===== src/rtl/buffer_loader_pkg.sv =====
// Shared definitions for the host-side input buffer loader.
// Command codes, parser states and default field sizes.
package buffer_loader_pkg;

  localparam int DEF_BUFFER_LENGTH = 16;
  localparam int DEF_DATA_WIDTH    = 32;
  localparam int DEF_COUNT_WIDTH   = 16;

  localparam int ADDR_BYTES  = DEF_BUFFER_LENGTH / 8;
  localparam int COUNT_BYTES = DEF_COUNT_WIDTH / 8;
  localparam int DATA_BYTES  = DEF_DATA_WIDTH / 8;

  typedef enum logic [7:0] {
    CMD_NOP         = 8'h00,
    CMD_BURST_WRITE = 8'h01
  } LoaderCmd;

  typedef enum logic [2:0] {
    ST_CMD   = 3'd0,
    ST_ADDR  = 3'd1,
    ST_COUNT = 3'd2,
    ST_DATA  = 3'd3,
    ST_PUSH  = 3'd4
  } LoaderState;

  function automatic int nbytes(input int width);
    return width / 8;
  endfunction

endpackage


===== src/rtl/buffer_loader_assembler.sv =====
// Little-endian byte shift-in register for one multi-byte field.
// Exposes the word including the byte being shifted this cycle.
module byte_assembler #(
  parameter int W = 32
) (
  input  logic         clk,
  input  logic         reset,
  input  logic         shift,
  input  logic [7:0]   byte_in,
  output logic [W-1:0] word,
  output logic         last
);

  localparam int N  = W / 8;
  localparam int IW = (N > 1) ? $clog2(N) : 1;

  logic [W-1:0]  value;
  logic [IW-1:0] idx;

  assign word = (value >> 8) | ({{(W-8){1'b0}}, byte_in} << (W - 8));
  assign last = shift && (idx == IW'(N - 1));

  // shift bytes in LSB first, wrap the index after the final byte
  always_ff @(posedge clk or negedge reset) begin
    if (!reset) begin
      value <= '0;
      idx   <= '0;
    end else if (shift) begin
      value <= word;
      idx   <= last ? '0 : idx + 1'b1;
    end
  end

endmodule


===== src/rtl/buffer_loader.sv =====
// Host byte stream parser that pushes {addr, data} entries
// into the accelerator input buffer FIFO.
module buffer_loader
  import buffer_loader_pkg::*;
#(
  parameter int BUFFER_LENGTH = DEF_BUFFER_LENGTH,
  parameter int DATA_WIDTH    = DEF_DATA_WIDTH,
  parameter int COUNT_WIDTH   = DEF_COUNT_WIDTH
) (
  input  logic                     clk,
  input  logic                     reset,
  input  logic                     in_valid,
  input  logic [7:0]               in_data,
  output logic                     in_ready,
  input  logic                     buffer_full,
  output logic                     buffer_write_enable,
  output logic [BUFFER_LENGTH-1:0] buffer_write_addr,
  output logic [DATA_WIDTH-1:0]    buffer_write_data,
  output logic                     busy,
  output logic                     protocol_error,
  output logic [COUNT_WIDTH-1:0]   words_written
);

  LoaderState state, state_nxt;

  logic                     ready_en;
  logic                     accept;
  logic                     is_burst;
  logic                     is_nop;
  logic [BUFFER_LENGTH-1:0] addr_q;
  logic [DATA_WIDTH-1:0]    data_q;
  logic [COUNT_WIDTH-1:0]   remaining;
  logic [COUNT_WIDTH-1:0]   wcount;
  logic                     perr_q;

  logic [BUFFER_LENGTH-1:0] addr_word;
  logic [COUNT_WIDTH-1:0]   count_word;
  logic [DATA_WIDTH-1:0]    data_word;
  logic                     addr_last;
  logic                     count_last;
  logic                     data_last;

  assign accept   = in_valid && in_ready;
  assign is_burst = (in_data == CMD_BURST_WRITE);
  assign is_nop   = (in_data == CMD_NOP);

  byte_assembler #(.W(BUFFER_LENGTH)) u_addr (
    .clk     (clk),
    .reset   (reset),
    .shift   (accept && state == ST_ADDR),
    .byte_in (in_data),
    .word    (addr_word),
    .last    (addr_last)
  );

  byte_assembler #(.W(COUNT_WIDTH)) u_count (
    .clk     (clk),
    .reset   (reset),
    .shift   (accept && state == ST_COUNT),
    .byte_in (in_data),
    .word    (count_word),
    .last    (count_last)
  );

  byte_assembler #(.W(DATA_WIDTH)) u_data (
    .clk     (clk),
    .reset   (reset),
    .shift   (accept && state == ST_DATA),
    .byte_in (in_data),
    .word    (data_word),
    .last    (data_last)
  );

  // parser state register
  always_ff @(posedge clk or negedge reset) begin
    if (!reset) state <= ST_CMD;
    else        state <= state_nxt;
  end

  // next-state decode
  always_comb begin
    state_nxt = state;
    unique case (state)
      ST_CMD:
        if (accept && is_burst) state_nxt = ST_ADDR;
      ST_ADDR:
        if (addr_last) state_nxt = ST_COUNT;
      ST_COUNT:
        if (count_last)
          state_nxt = (count_word == '0) ? ST_CMD : ST_DATA;
      ST_DATA:
        if (data_last) state_nxt = ST_PUSH;
      ST_PUSH:
        if (buffer_write_enable)
          state_nxt = (remaining == COUNT_WIDTH'(1)) ? ST_CMD : ST_DATA;
      default:
        state_nxt = ST_CMD;
    endcase
  end

  // handshake and status outputs
  always_comb begin
    in_ready            = ready_en && (state != ST_PUSH);
    buffer_write_enable = (state == ST_PUSH) && !buffer_full;
    busy                = (state != ST_CMD);
  end

  // field capture, address walk and push accounting
  always_ff @(posedge clk or negedge reset) begin
    if (!reset) begin
      ready_en  <= 1'b0;
      addr_q    <= '0;
      data_q    <= '0;
      remaining <= '0;
      wcount    <= '0;
      perr_q    <= 1'b0;
    end else begin
      ready_en <= 1'b1;
      perr_q   <= accept && (state == ST_CMD) && !is_burst && !is_nop;
      if (addr_last)
        addr_q <= addr_word;
      else if (buffer_write_enable)
        addr_q <= addr_q + 1'b1;
      if (count_last)
        remaining <= count_word;
      else if (buffer_write_enable)
        remaining <= remaining - 1'b1;
      if (data_last)
        data_q <= data_word;
      if (buffer_write_enable)
        wcount <= wcount + 1'b1;
    end
  end

  assign buffer_write_addr = addr_q;
  assign buffer_write_data = data_q;
  assign protocol_error    = perr_q;
  assign words_written     = wcount;

endmodule

===== config.mk =====
export PLATFORM = ihp-sg13g2
export DESIGN_NAME = buffer_loader
export DESIGN_NICKNAME = d
export VERILOG_FILES = /design/src/rtl/buffer_loader_pkg.sv /design/src/rtl/buffer_loader_assembler.sv /design/src/rtl/buffer_loader.sv
export SDC_FILE = /design/constraint.sdc
export NUM_CORES = 1
export LEC_CHECK = 0
export ABC_AREA = 1
export BUFFER_PORTS_ARGS = -buffer_cell sg13g2_buf_1
export CORE_ASPECT_RATIO = 2
export CORE_UTILIZATION = 52
export CTS_BUF_LIST = sg13g2_buf_8 sg13g2_buf_16
export DETAILED_ROUTE_END_ITERATION = 12
export GPL_ROUTABILITY_DRIVEN = 0
export PLACE_DENSITY = 0.78
export SETUP_SLACK_MARGIN = 0.5
export SLEW_MARGIN = 20
export SYNTH_ARGS = -nofsm -noshare
export SYNTH_HDL_FRONTEND = slang
export SYNTH_HIERARCHICAL = 1
export SYNTH_SLANG_ARGS = --single-unit

===== constraint.sdc =====
create_clock -name clk -period 1.7 [get_ports clk]
set_clock_uncertainty 0.05 [all_clocks]
set_input_delay 0.085 -clock clk [delete_from_list [all_inputs] [get_ports clk]]
set_output_delay 0.085 -clock clk [all_outputs]
set_load 0.02 [all_outputs]

==> results of run 1 <==
==> worst min path at each step <==
stage          cells past startpoint                                end                 startpoint
5_1_grt                            3      u_count/value[13]$_DFFE_PN0P_                 in_data[5]
4_1_cts                            5          u_data/idx[1]$_DFFE_PN0P_                   in_valid
2_1_floorplan                      0  buffer_write_addr[10]$_DFFE_PN0P_                      reset
3_3_place_gp                       1          u_data/idx[1]$_DFFE_PN0P_  u_data/idx[1]$_DFFE_PN0P_
6_report                           5          u_data/idx[1]$_DFFE_PN0P_                   in_valid
3_5_place_dp                       1          u_data/idx[1]$_DFFE_PN0P_  u_data/idx[1]$_DFFE_PN0P_
==> registers in the layout, summed over array words and instances (netlist names) <==
name and flops:
words_written 16, u_count/idx 1, u_data/value 24, remaining 16
buffer_write_data 32, u_addr/value 8, protocol_error 1, u_data/idx 2
buffer_write_addr 16, state 3, u_addr/idx 1, ready_en 1
u_count/value 8
==> repair_timing <==
| action | CTS | global route |
|---|---|---|
| endpoints found under the hold margin | 11 | 0 |
| endpoints found under the setup margin | 118 | 121 |
| pin swaps | 34 | 49 |
| setup buffers | 71 | 41 |
| gates resized for setup | 49 | 138 |
| hold buffers | 8 | 0 |
==> cells by family (layout without fill, tap and decap cells) <==
group / count (synthesis) / in the layout / share of synthesized area
and+or+nand+nor: 189 / 189 / 0.147
xor gates and xnor gates: 33 / 33 / 0.0449
other: 1 / 1 / 0.000681
buffers and inverters: 103 / 366 / 0.0727
DFF: 129 / 129 / 0.593
muxes: 32 / 32 / 0.0544
AOI/OAI and AO/OA: 96 / 96 / 0.0875
==> critical path, delay by kind of cell, from the launching register on <==
| family | cells | cell delay [ns] |
|---|---|---|
| and+or+nand+nor | 6 | 0.58 |
| DFF | 1 | 0.21 |
| AOI/OAI and AO/OA | 3 | 0.44 |
| buffers and inverters | 4 | 0.20 |
==> final cells by class <==
cell class / count / area [um2]
clock buffers: 49 / 1500
multi-input cells: 350 / 3890
repair buffers: 254 / 2590
clock inverters: 3 / 16.3
fillers: 810 / 5420
tie cells: 1 / 7.26
inverters: 60 / 435
flip-flops and latches: 129 / 6340
==> synthesized netlist by cell type, types with 7 or more instances <==
master,n
xor2_1,10
xnor2_1,23
nand2b_1,7
a22oi_1,28
nand3_1,16
nand2_1,94
mux2_1,32
dfrbpq_1,129
nor4_1,9
a21oi_1,17
buf_1,35
nor2_1,32
inv_1,56
nand4_1,7
o21ai_1,48
==> metal layers <==
layer   wire length (um)  vias up  part of all wire
Metal1                 -     2563                 -
Metal3              8730      269              0.36
Metal4              1710        8             0.070
Metal2             13900     2444              0.57
Metal5                27        -            0.0011
==> through the flow <==
stage,power (W),hold WS (ns)
after CTS,0.0129,-0.0119
after floorplan,0.00793,0.132
after detailed placement,0.00870,0.224
after global routing,0.0140,0.0146
after global placement,0.00854,0.219
final,0.0135,0.0101
==> power by group <==
part           switching, W  internal (W)  total, W
Sequential         0.000665       0.00584   0.00651
Clock               0.00115       0.00279   0.00394
Combinational       0.00165       0.00138   0.00304
==> impl_metrics.yaml, run 1 <==
outcome:
  status: "finished with violations"
  violations: "max-fanout violations"
clock_tree:
  ctsHtreeMaxLevel: 5
  clk_pin_slew_ns: 0.02
  clock_sinks: 129
  cts_tree: "done"
  cts_buffers: 49
  clkLatencyLatePin_ns: 0.37
  cts_root_buffer: "buf_8"
  clk_path_buf_depth: 3
floorplanning:
  start_util: 0.528
  die_w_um: 136
  die_h_um: 238
  tap_cells: 0
  die-area_um2: 32400
  num_rows: 53
  core_area_um2: 20200
  ios: 80
global_routing:
  grt_antenna_before_repair: 0
  grt_use_metal2: 0.270
  grt.overflow.total: 0
  grt_pass1_wl_um: 35000
  grt_pass1_vias: 4993
  grt_max_degree: 17
  use_metal4: 0.0124
  track_usage: 0.0977
  grt.busiest_layer: "Metal2"
  grt_use_metal3: 0.125
finish:
  fin_area_um2: 14800
  nets: 857
  final_cells: 846
  layout_common_cells: "183 x buf_1, 120 x dfrbpq_1, 52 x nand2_1"
  final_util: 0.731
  antenna_cells: 0
  layout_commonest_cell: "buf_1"
  drive_above_1_share: 0.277
  area_growth_pct: 38.5
timing:
  slew_headroom: 0.860
  setup_violations: 0
  fanout_violations: 1
  layout_min_cycle_time_ns: 1.61
  hold_viol_final: 0
  fin_ws_ns: 0.0854
  slew_violations: 0
  period_share: 0.950
  max_freq_ghz: 0.619
  finalSetupTns_ns: 0
  rsz0062_at_grt: "true"
  tightestPinTransition_ns: 0.351
worst_setup_path:
  cp.arrival_ns: 1.78
  cp-end-kind: "register"
  path_max_fanout: 6
  crit_end: "state[0]$_DFFE_PN0P_"
  max_stage_delay_ns: 0.21
  reg2reg_setup_slack_ns: 0.09
  critPathLaunch: "state[0]$_DFFE_PN0P_"
  cpMaxStageDelayCell: "dfrbpq_2"
  r2r-start: "state[0]$_DFFE_PN0P_"
  required_ns: 1.87
  r2r_cells: 13
  worstSetupPathType: "reg -> reg"
  reg2reg_to: "state[0]$_DFFE_PN0P_"
  startpoint_type: "register"
  path_cells: "inv_4 -> nand3_1 -> inv_2 -> nor2b_2 -> nand2_2 -> nor2_2 -> nand2_2 -> inv_4 -> inv_2 -> a22oi_1 -> nand4_1 -> a221oi_1 -> a22oi_1"
logic_synthesis:
  syn_area_per_cell_um2: 18.3
  syn-num-nets: 595
  ys.flop_type: "dfrbpq_1"
  synth_top_area_frac: 0.593
  synth_largest_area_cell: "dfrbpq_1"
  netlist_area_um2: 10700
  synth_cell_types: 28
  syn_inst: 583
  seq_area_frac_synth: 0.593
  ys_ff_latch: 129
  synth_area_leaders: "dfrbpq_1 59%, nand2_1 6.4%, mux2_1 5.4%"
  ys.warnings.count: 6
routing:
  wire_per_inst_um: 28.8
  ant_nets: 0
  drtIter0Drc: 469
  finalWirelength_um: 24400
  vias: 5284
  drc: 0
  drt_pass1_iterations: 5
  vias_per_cell: 6.25
place:
  pre_cts_slack_ns: 0.0234
  dp.cells: 674
  port_buffers: 79
  hpwlAfterDp_um: 14900
  dpl_cell_area_um2: 11300
power:
  leakage_nw: 484
  irDropWorstVdd_uv: 13200
  p_per_area_nw_per_um2: 912
flow_run:
  cap_violations: 0
worst_hold_path:
  hold_path_class: "in -> reg"
Note: power is estimated with default switching activity, not from simulation.
==> run 2: changes to the inputs <==
--- a/config.mk
+++ b/config.mk
@@ -10,9 +10,10 @@
 export CORE_ASPECT_RATIO = 2
 export CORE_UTILIZATION = 52
 export CTS_BUF_LIST = sg13g2_buf_8 sg13g2_buf_16
+export CTS_CLUSTER_SIZE = 5
 export DETAILED_ROUTE_END_ITERATION = 12
 export GPL_ROUTABILITY_DRIVEN = 0
-export PLACE_DENSITY = 0.78
+export PLACE_DENSITY_LB_ADDON = 0.05
 export SETUP_SLACK_MARGIN = 0.5
 export SLEW_MARGIN = 20
 export SYNTH_ARGS = -nofsm -noshare
==> run 2 against run 1 <==
Against the previous run:
- the run ends with negative hold slack, max-fanout violations unresolved
- fmax down 1.4%
- clock power hardly changed
- core utilization increased by 3.3 points
- routed wire length is 2.7% lower
- power increased by 0.63%
- register-to-register slack lost 0.02 ns
- critical path type unchanged
- non-clock buffer count is 20 higher
- cell count grew 2.5%
==> impl_metrics.yaml, run 2 (synthesized netlist as in run 1, its figures left out) <==
worst_setup_path:
  crit_end: "state[1]$_DFFE_PN0P_"
  path_max_fanout: 4
  required_ns: 1.87
  cp.arrival_ns: 1.81
  startpoint_type: "register"
  reg2reg_setup_slack_ns: 0.06
  critPathLaunch: "state[1]$_DFFE_PN0P_"
  reg2reg_to: "state[1]$_DFFE_PN0P_"
  r2r-start: "state[1]$_DFFE_PN0P_"
  cp-end-kind: "register"
  r2r_cells: 14
  worstSetupPathType: "reg -> reg"
floorplanning:
  core_area_um2: 20200
  die_h_um: 238
  die-area_um2: 32400
  die_w_um: 136
  ios: 80
  start_util: 0.528
  tap_cells: 0
  num_rows: 53
finish:
  antenna_cells: 0
  fill_cells: 780
  largest_register_ffs: 32
  layout_commonest_cell: "buf_1"
  nets: 877
  layout_common_cells: "188 x buf_1, 116 x dfrbpq_1, 62 x buf_8"
  area_growth_pct: 44.7
  regArea_um2: 6340
  drive_above_1_share: 0.293
  final_util: 0.764
  multi_input_area_um2: 3890
place:
  port_buffers: 79
  hpwlAfterDp_um: 14500
timing:
  slew_headroom: 0.887
  tightestPinTransition_ns: 0.285
  rsz0062_at_grt: "true"
  layout_min_cycle_time_ns: 1.64
  finalSetupTns_ns: 0
  hold_viol_final: 1
  setup_violations: 0
  timing.hold.ws_ns: -0.00133
  slew_violations: 0
  period_share: 0.963
  fanout_violations: 1
  max_freq_ghz: 0.611
routing:
  vias_per_cell: 6.00
  vias: 5206
  drt_pass1_iterations: 4
  wire_per_inst_um: 27.4
  finalWirelength_um: 23700
  drtIter0Drc: 384
  drc: 0
  ant_nets: 0
clock_tree:
  clk_pin_slew_ns: 0.02
  cts_tree: "done"
  clkLatencyLatePin_ns: 0.37
  cts_root_buffer: "buf_8"
  clk_path_buf_depth: 3
  clock_sinks: 129
  ctsHtreeMaxLevel: 5
  cts_buffers: 49
global_routing:
  grt_max_degree: 17
  grt_antenna_before_repair: 0
  grt_pass1_wl_um: 34400
  grt.overflow.total: 0
  track_usage: 0.0949
  grt_pass1_vias: 5090
power:
  irDropWorstVdd_uv: 14500
  p_per_area_nw_per_um2: 879
  leakage_nw: 460
outcome:
  status: "finished with violations"
  violations: "negative hold slack, max-fanout violations"
worst_hold_path:
  hold_path_class: "in -> reg"
  worstHoldStart: "in_data[7]"
flow_run:
  cap_violations: 0
==> run 2: cell count changes in the layout (fill, tap and decap cells not counted), sizes merged <==
cell         before  now
buf             295  315
dlygate4sd3       8    7
dlygate4sd2       0    1
inv              63   64
==> run 2: worst min path at each step <==
stage | end | depth (start not counted)
2_1_floorplan | buffer_write_addr[10]$_DFFE_PN0P_ | 0
3_3_place_gp | u_data/idx[1]$_DFFE_PN0P_ | 1
3_5_place_dp | u_data/idx[0]$_DFFE_PN0P_ | 1
4_1_cts | u_data/value[25]$_DFFE_PN0P_ | 3
5_1_grt | u_addr/value[15]$_DFFE_PN0P_ | 3
6_report | u_addr/value[15]$_DFFE_PN0P_ | 3
==> run 2: layout make-up <==
type	instances	area share
clock buffer	49	0.0974
clock inverter	4	0.00141
inverter	60	0.0281
multi-input combinational	350	0.252
sequential	129	0.411
tie	1	0.000470
timing repair buffer	274	0.210
==> run 2: repair_timing <==
item,CTS,global route
setup buffers,87,42
endpoints found under the hold margin,8,0
hold buffers,8,0
pin swaps,44,46
gates resized for setup,126,98
setup endpoints to repair,111,127
==> run 2: power by group <==
group | total [W] | switching (W) | internal [W]
clock network | 0.00391 | 0.00112 | 0.00279
registers | 0.00648 | 0.000629 | 0.00585
logic | 0.00318 | 0.00164 | 0.00153
==> run 2: through the flow <==
step	cell area, um2	hold slack [ns]	instances	total power [W]	setup slack [ns]
2_1_floorplan	10900	0.132	583	0.00793	0.0247
3_3_place_gp	11400	0.221	677	0.00856	0.0951
3_5_place_dp	11400	0.227	677	0.00865	0.0371
4_1_cts	14500	0.00178	825	0.0131	0.194
5_1_grt	15400	0.00731	867	0.0141	-0.0631
6_report	15400	-0.00133	867	0.0136	0.0626
==> run 2: metal layers <==
layer,wire length [um],vias up,GRT usage
Metal1,-,2600,-
Metal2,13500,2422,0.256
Metal3,9020,184,0.132
Metal4,1180,0,0.00367
Metal5,0,-,0
==> run 2: worst max-delay path, stage by stage (launching register included) <==
cell and delay (ns):
dfrbpq_2 0.21, inv_4 0.04, nand3_1 0.07, inv_2 0.05
buf_1 0.07, buf_2 0.07, buf_2 0.07, buf_2 0.07
buf_2 0.07, buf_2 0.08, buf_8 0.07, a22oi_1 0.10
nand4_1 0.19, a221oi_1 0.18, a22oi_1 0.11
==> run 3: changes to the inputs <==
--- a/config.mk
+++ b/config.mk
@@ -7,7 +7,9 @@
 export LEC_CHECK = 0
 export ABC_AREA = 1
 export BUFFER_PORTS_ARGS = -buffer_cell sg13g2_buf_1
+export CAP_MARGIN = 20
 export CORE_ASPECT_RATIO = 2
+export CORE_MARGIN = 25
 export CORE_UTILIZATION = 52
 export CTS_BUF_LIST = sg13g2_buf_8 sg13g2_buf_16
 export CTS_CLUSTER_SIZE = 5
==> run 3 against run 2 <==
Against the previous run:
- the flow finishes with violations (max-fanout violations, negative setup slack)
- flip-flop and latch count is the same
- worst setup slack lost 0.11 ns
- global-route usage shrank 1.1 points
- critical path type unchanged
==> impl_metrics.yaml, run 3 (synthesized netlist as in run 1, its figures left out) <==
power:
  netSwitchingPower_w: 0.00375
  irDropWorstVdd_uv: 10200
  p_sw_frac: 0.262
  p_seq_frac: 0.455
  p_per_area_nw_per_um2: 869
  p_clk_frac: 0.277
  combinationalPowerShare: 0.268
  intPower_w: 0.0106
  leakage_nw: 438
clock_tree:
  clk_path_buf_depth: 3
  clkLatencyLatePin_ns: 0.37
  cts_buffers: 49
  cts_root_buffer: "buf_8"
  cts_tree: "done"
  ctsHtreeMaxLevel: 5
  clk_pin_slew_ns: 0.02
  clock_sinks: 129
timing:
  fin_ws_ns: -0.0442
  hold_viol_final: 0
  slew_violations: 0
  period_share: 1.03
  rsz0062_at_grt: "true"
  timing.hold.ws_ns: 0.00779
  finalSetupTns_ns: -0.108
  fanout_violations: 1
  slew_headroom: 0.873
  setup_violations: 4
  layout_min_cycle_time_ns: 1.74
  tightestPinTransition_ns: 0.319
  max_freq_ghz: 0.573
routing:
  drt_pass1_iterations: 6
  finalWirelength_um: 27800
  ant_nets: 0
  metal3_length_um: 10300
  drc: 0
  metal4_length_um: 2190
  wl_metal2_um: 15300
  drtIter0Drc: 448
  vias_per_cell: 6.26
  vias: 5716
  wire_per_inst_um: 30.5
worst_setup_path:
  reg2reg_setup_slack_ns: -0.04
  path_max_fanout: 4
  cp.arrival_ns: 1.92
  reg2reg_to: "remaining[13]$_DFFE_PN0P_"
  r2r-start: "remaining[0]$_DFFE_PN0P_"
  startpoint_type: "register"
  r2r_cells: 14
  required_ns: 1.87
  worstSetupPathType: "reg -> reg"
  cp-end-kind: "register"
finish:
  fill_cells: 640
  final_util: 0.817
  drive_above_1_share: 0.338
  area_growth_pct: 54.7
  layout_commonest_cell: "buf_1"
  antenna_cells: 0
  largest_register_ffs: 32
  nets: 924
  layout_common_cells: "204 x buf_1, 117 x dfrbpq_1, 74 x buf_8"
outcome:
  violations: "max-fanout violations, negative setup slack"
  status: "finished with violations"
global_routing:
  track_usage: 0.0843
  grt_pass1_vias: 5154
  grt_max_degree: 17
  grt.overflow.total: 0
  grt_pass1_wl_um: 36600
  grt_antenna_before_repair: 0
worst_hold_path:
  worstHoldStart: "in_data[5]"
  holdPathStages: 3
  hold_path_class: "in -> reg"
  hold-path-endpoint: "u_count/value[13]$_DFFE_PN0P_"
floorplanning:
  ios: 80
  start_util: 0.528
  die-area_um2: 38200
  tap_cells: 0
  die_h_um: 253
  num_rows: 53
  die_w_um: 151
  core_area_um2: 20200
place:
  port_buffers: 79
  pre_cts_slack_ns: 0.00685
  hpwlAfterDp_um: 15500
flow_run:
  cap_violations: 0
-- run 3: through the flow --
stage / cells / area [um2] / total power (W)
2_1_floorplan: 583 / 10900 / 0.00793
3_3_place_gp: 679 / 11400 / 0.00861
3_5_place_dp: 679 / 11400 / 0.00869
4_1_cts: 863 / 14800 / 0.0133
5_1_grt: 913 / 16500 / 0.0149
6_report: 913 / 16500 / 0.0143
-- run 3: how the worst max path moves through the flow --
| stage | slack, ns | end | from |
|---|---|---|---|
| 4_1_cts | 0.19 | remaining[13]$_DFFE_PN0P_ | remaining[1]$_DFFE_PN0P_ |
| 3_5_place_dp | 0.007 | buffer_write_data[27]$_DFFE_PN0P_ | state[0]$_DFFE_PN0P_ |
| 3_3_place_gp | 0.11 | state[1]$_DFFE_PN0P_ | state[0]$_DFFE_PN0P_ |
| 6_report | -0.04 | remaining[13]$_DFFE_PN0P_ | remaining[0]$_DFFE_PN0P_ |
| 5_1_grt | -0.14 | remaining[4]$_DFFE_PN0P_ | remaining[1]$_DFFE_PN0P_ |
| 2_1_floorplan | 0.02 | state[1]$_DFFE_PN0P_ | state[0]$_DFFE_PN0P_ |
-- run 3: per-layer routing --
metal | global-route usage | part of all wire | vias to the layer above
Metal5 | 0 | 0 | -
Metal4 | 0.00774 | 0.079 | 2
Metal3 | 0.114 | 0.37 | 303
Metal2 | 0.230 | 0.55 | 2729
Metal1 | - | - | 2682
-- run 3: power by group through the flow --
stage / logic [W] / clock network [W] / registers [W]
finish: 0.00384 / 0.00397 / 0.00653
global route: 0.00414 / 0.00412 / 0.00663
CTS: 0.00291 / 0.00393 / 0.00644
detailed placement: 0.00224 / 0 / 0.00645
global placement: 0.00219 / 0 / 0.00642
floorplan: 0.00135 / 0 / 0.00658
-- run 3: final cells by class --
| cell class | count | area, um2 | share of cell area |
|---|---|---|---|
| clock buffer | 49 | 1500 | 0.0912 |
| clock inverter | 3 | 16.3 | 0.000990 |
| inverter | 60 | 474 | 0.0287 |
| multi-input combinational | 350 | 3980 | 0.241 |
| sequential | 129 | 6340 | 0.384 |
| tie | 1 | 7.26 | 0.000440 |
| timing repair buffer | 321 | 4170 | 0.253 |
-- run 3: worst max-delay path, cell delays in order, from the launching register on --
cell and delay [ns]:
dfrbpq_2 0.18, nor2_2 0.08, nand2_2 0.08, nor2_2 0.06
buf_1 0.08, nand2b_1 0.08, nor2_2 0.09, nand2b_1 0.11
nor2_2 0.09, nand2b_1 0.12, nor2_2 0.11, nand3_1 0.17
nor2_1 0.11, xnor2_1 0.08, o21ai_1 0.11
-- run 3: what timing repair did --
| item | 4_1_cts | 5_1_grt |
|---|---|---|
| gates resized for setup | 139 | 179 |
| hold buffers | 6 | 2 |
| setup endpoints to repair | 116 | 127 |
| pin swaps | 53 | 64 |
| setup buffers | 126 | 48 |
| hold endpoints to repair | 8 | 1 |
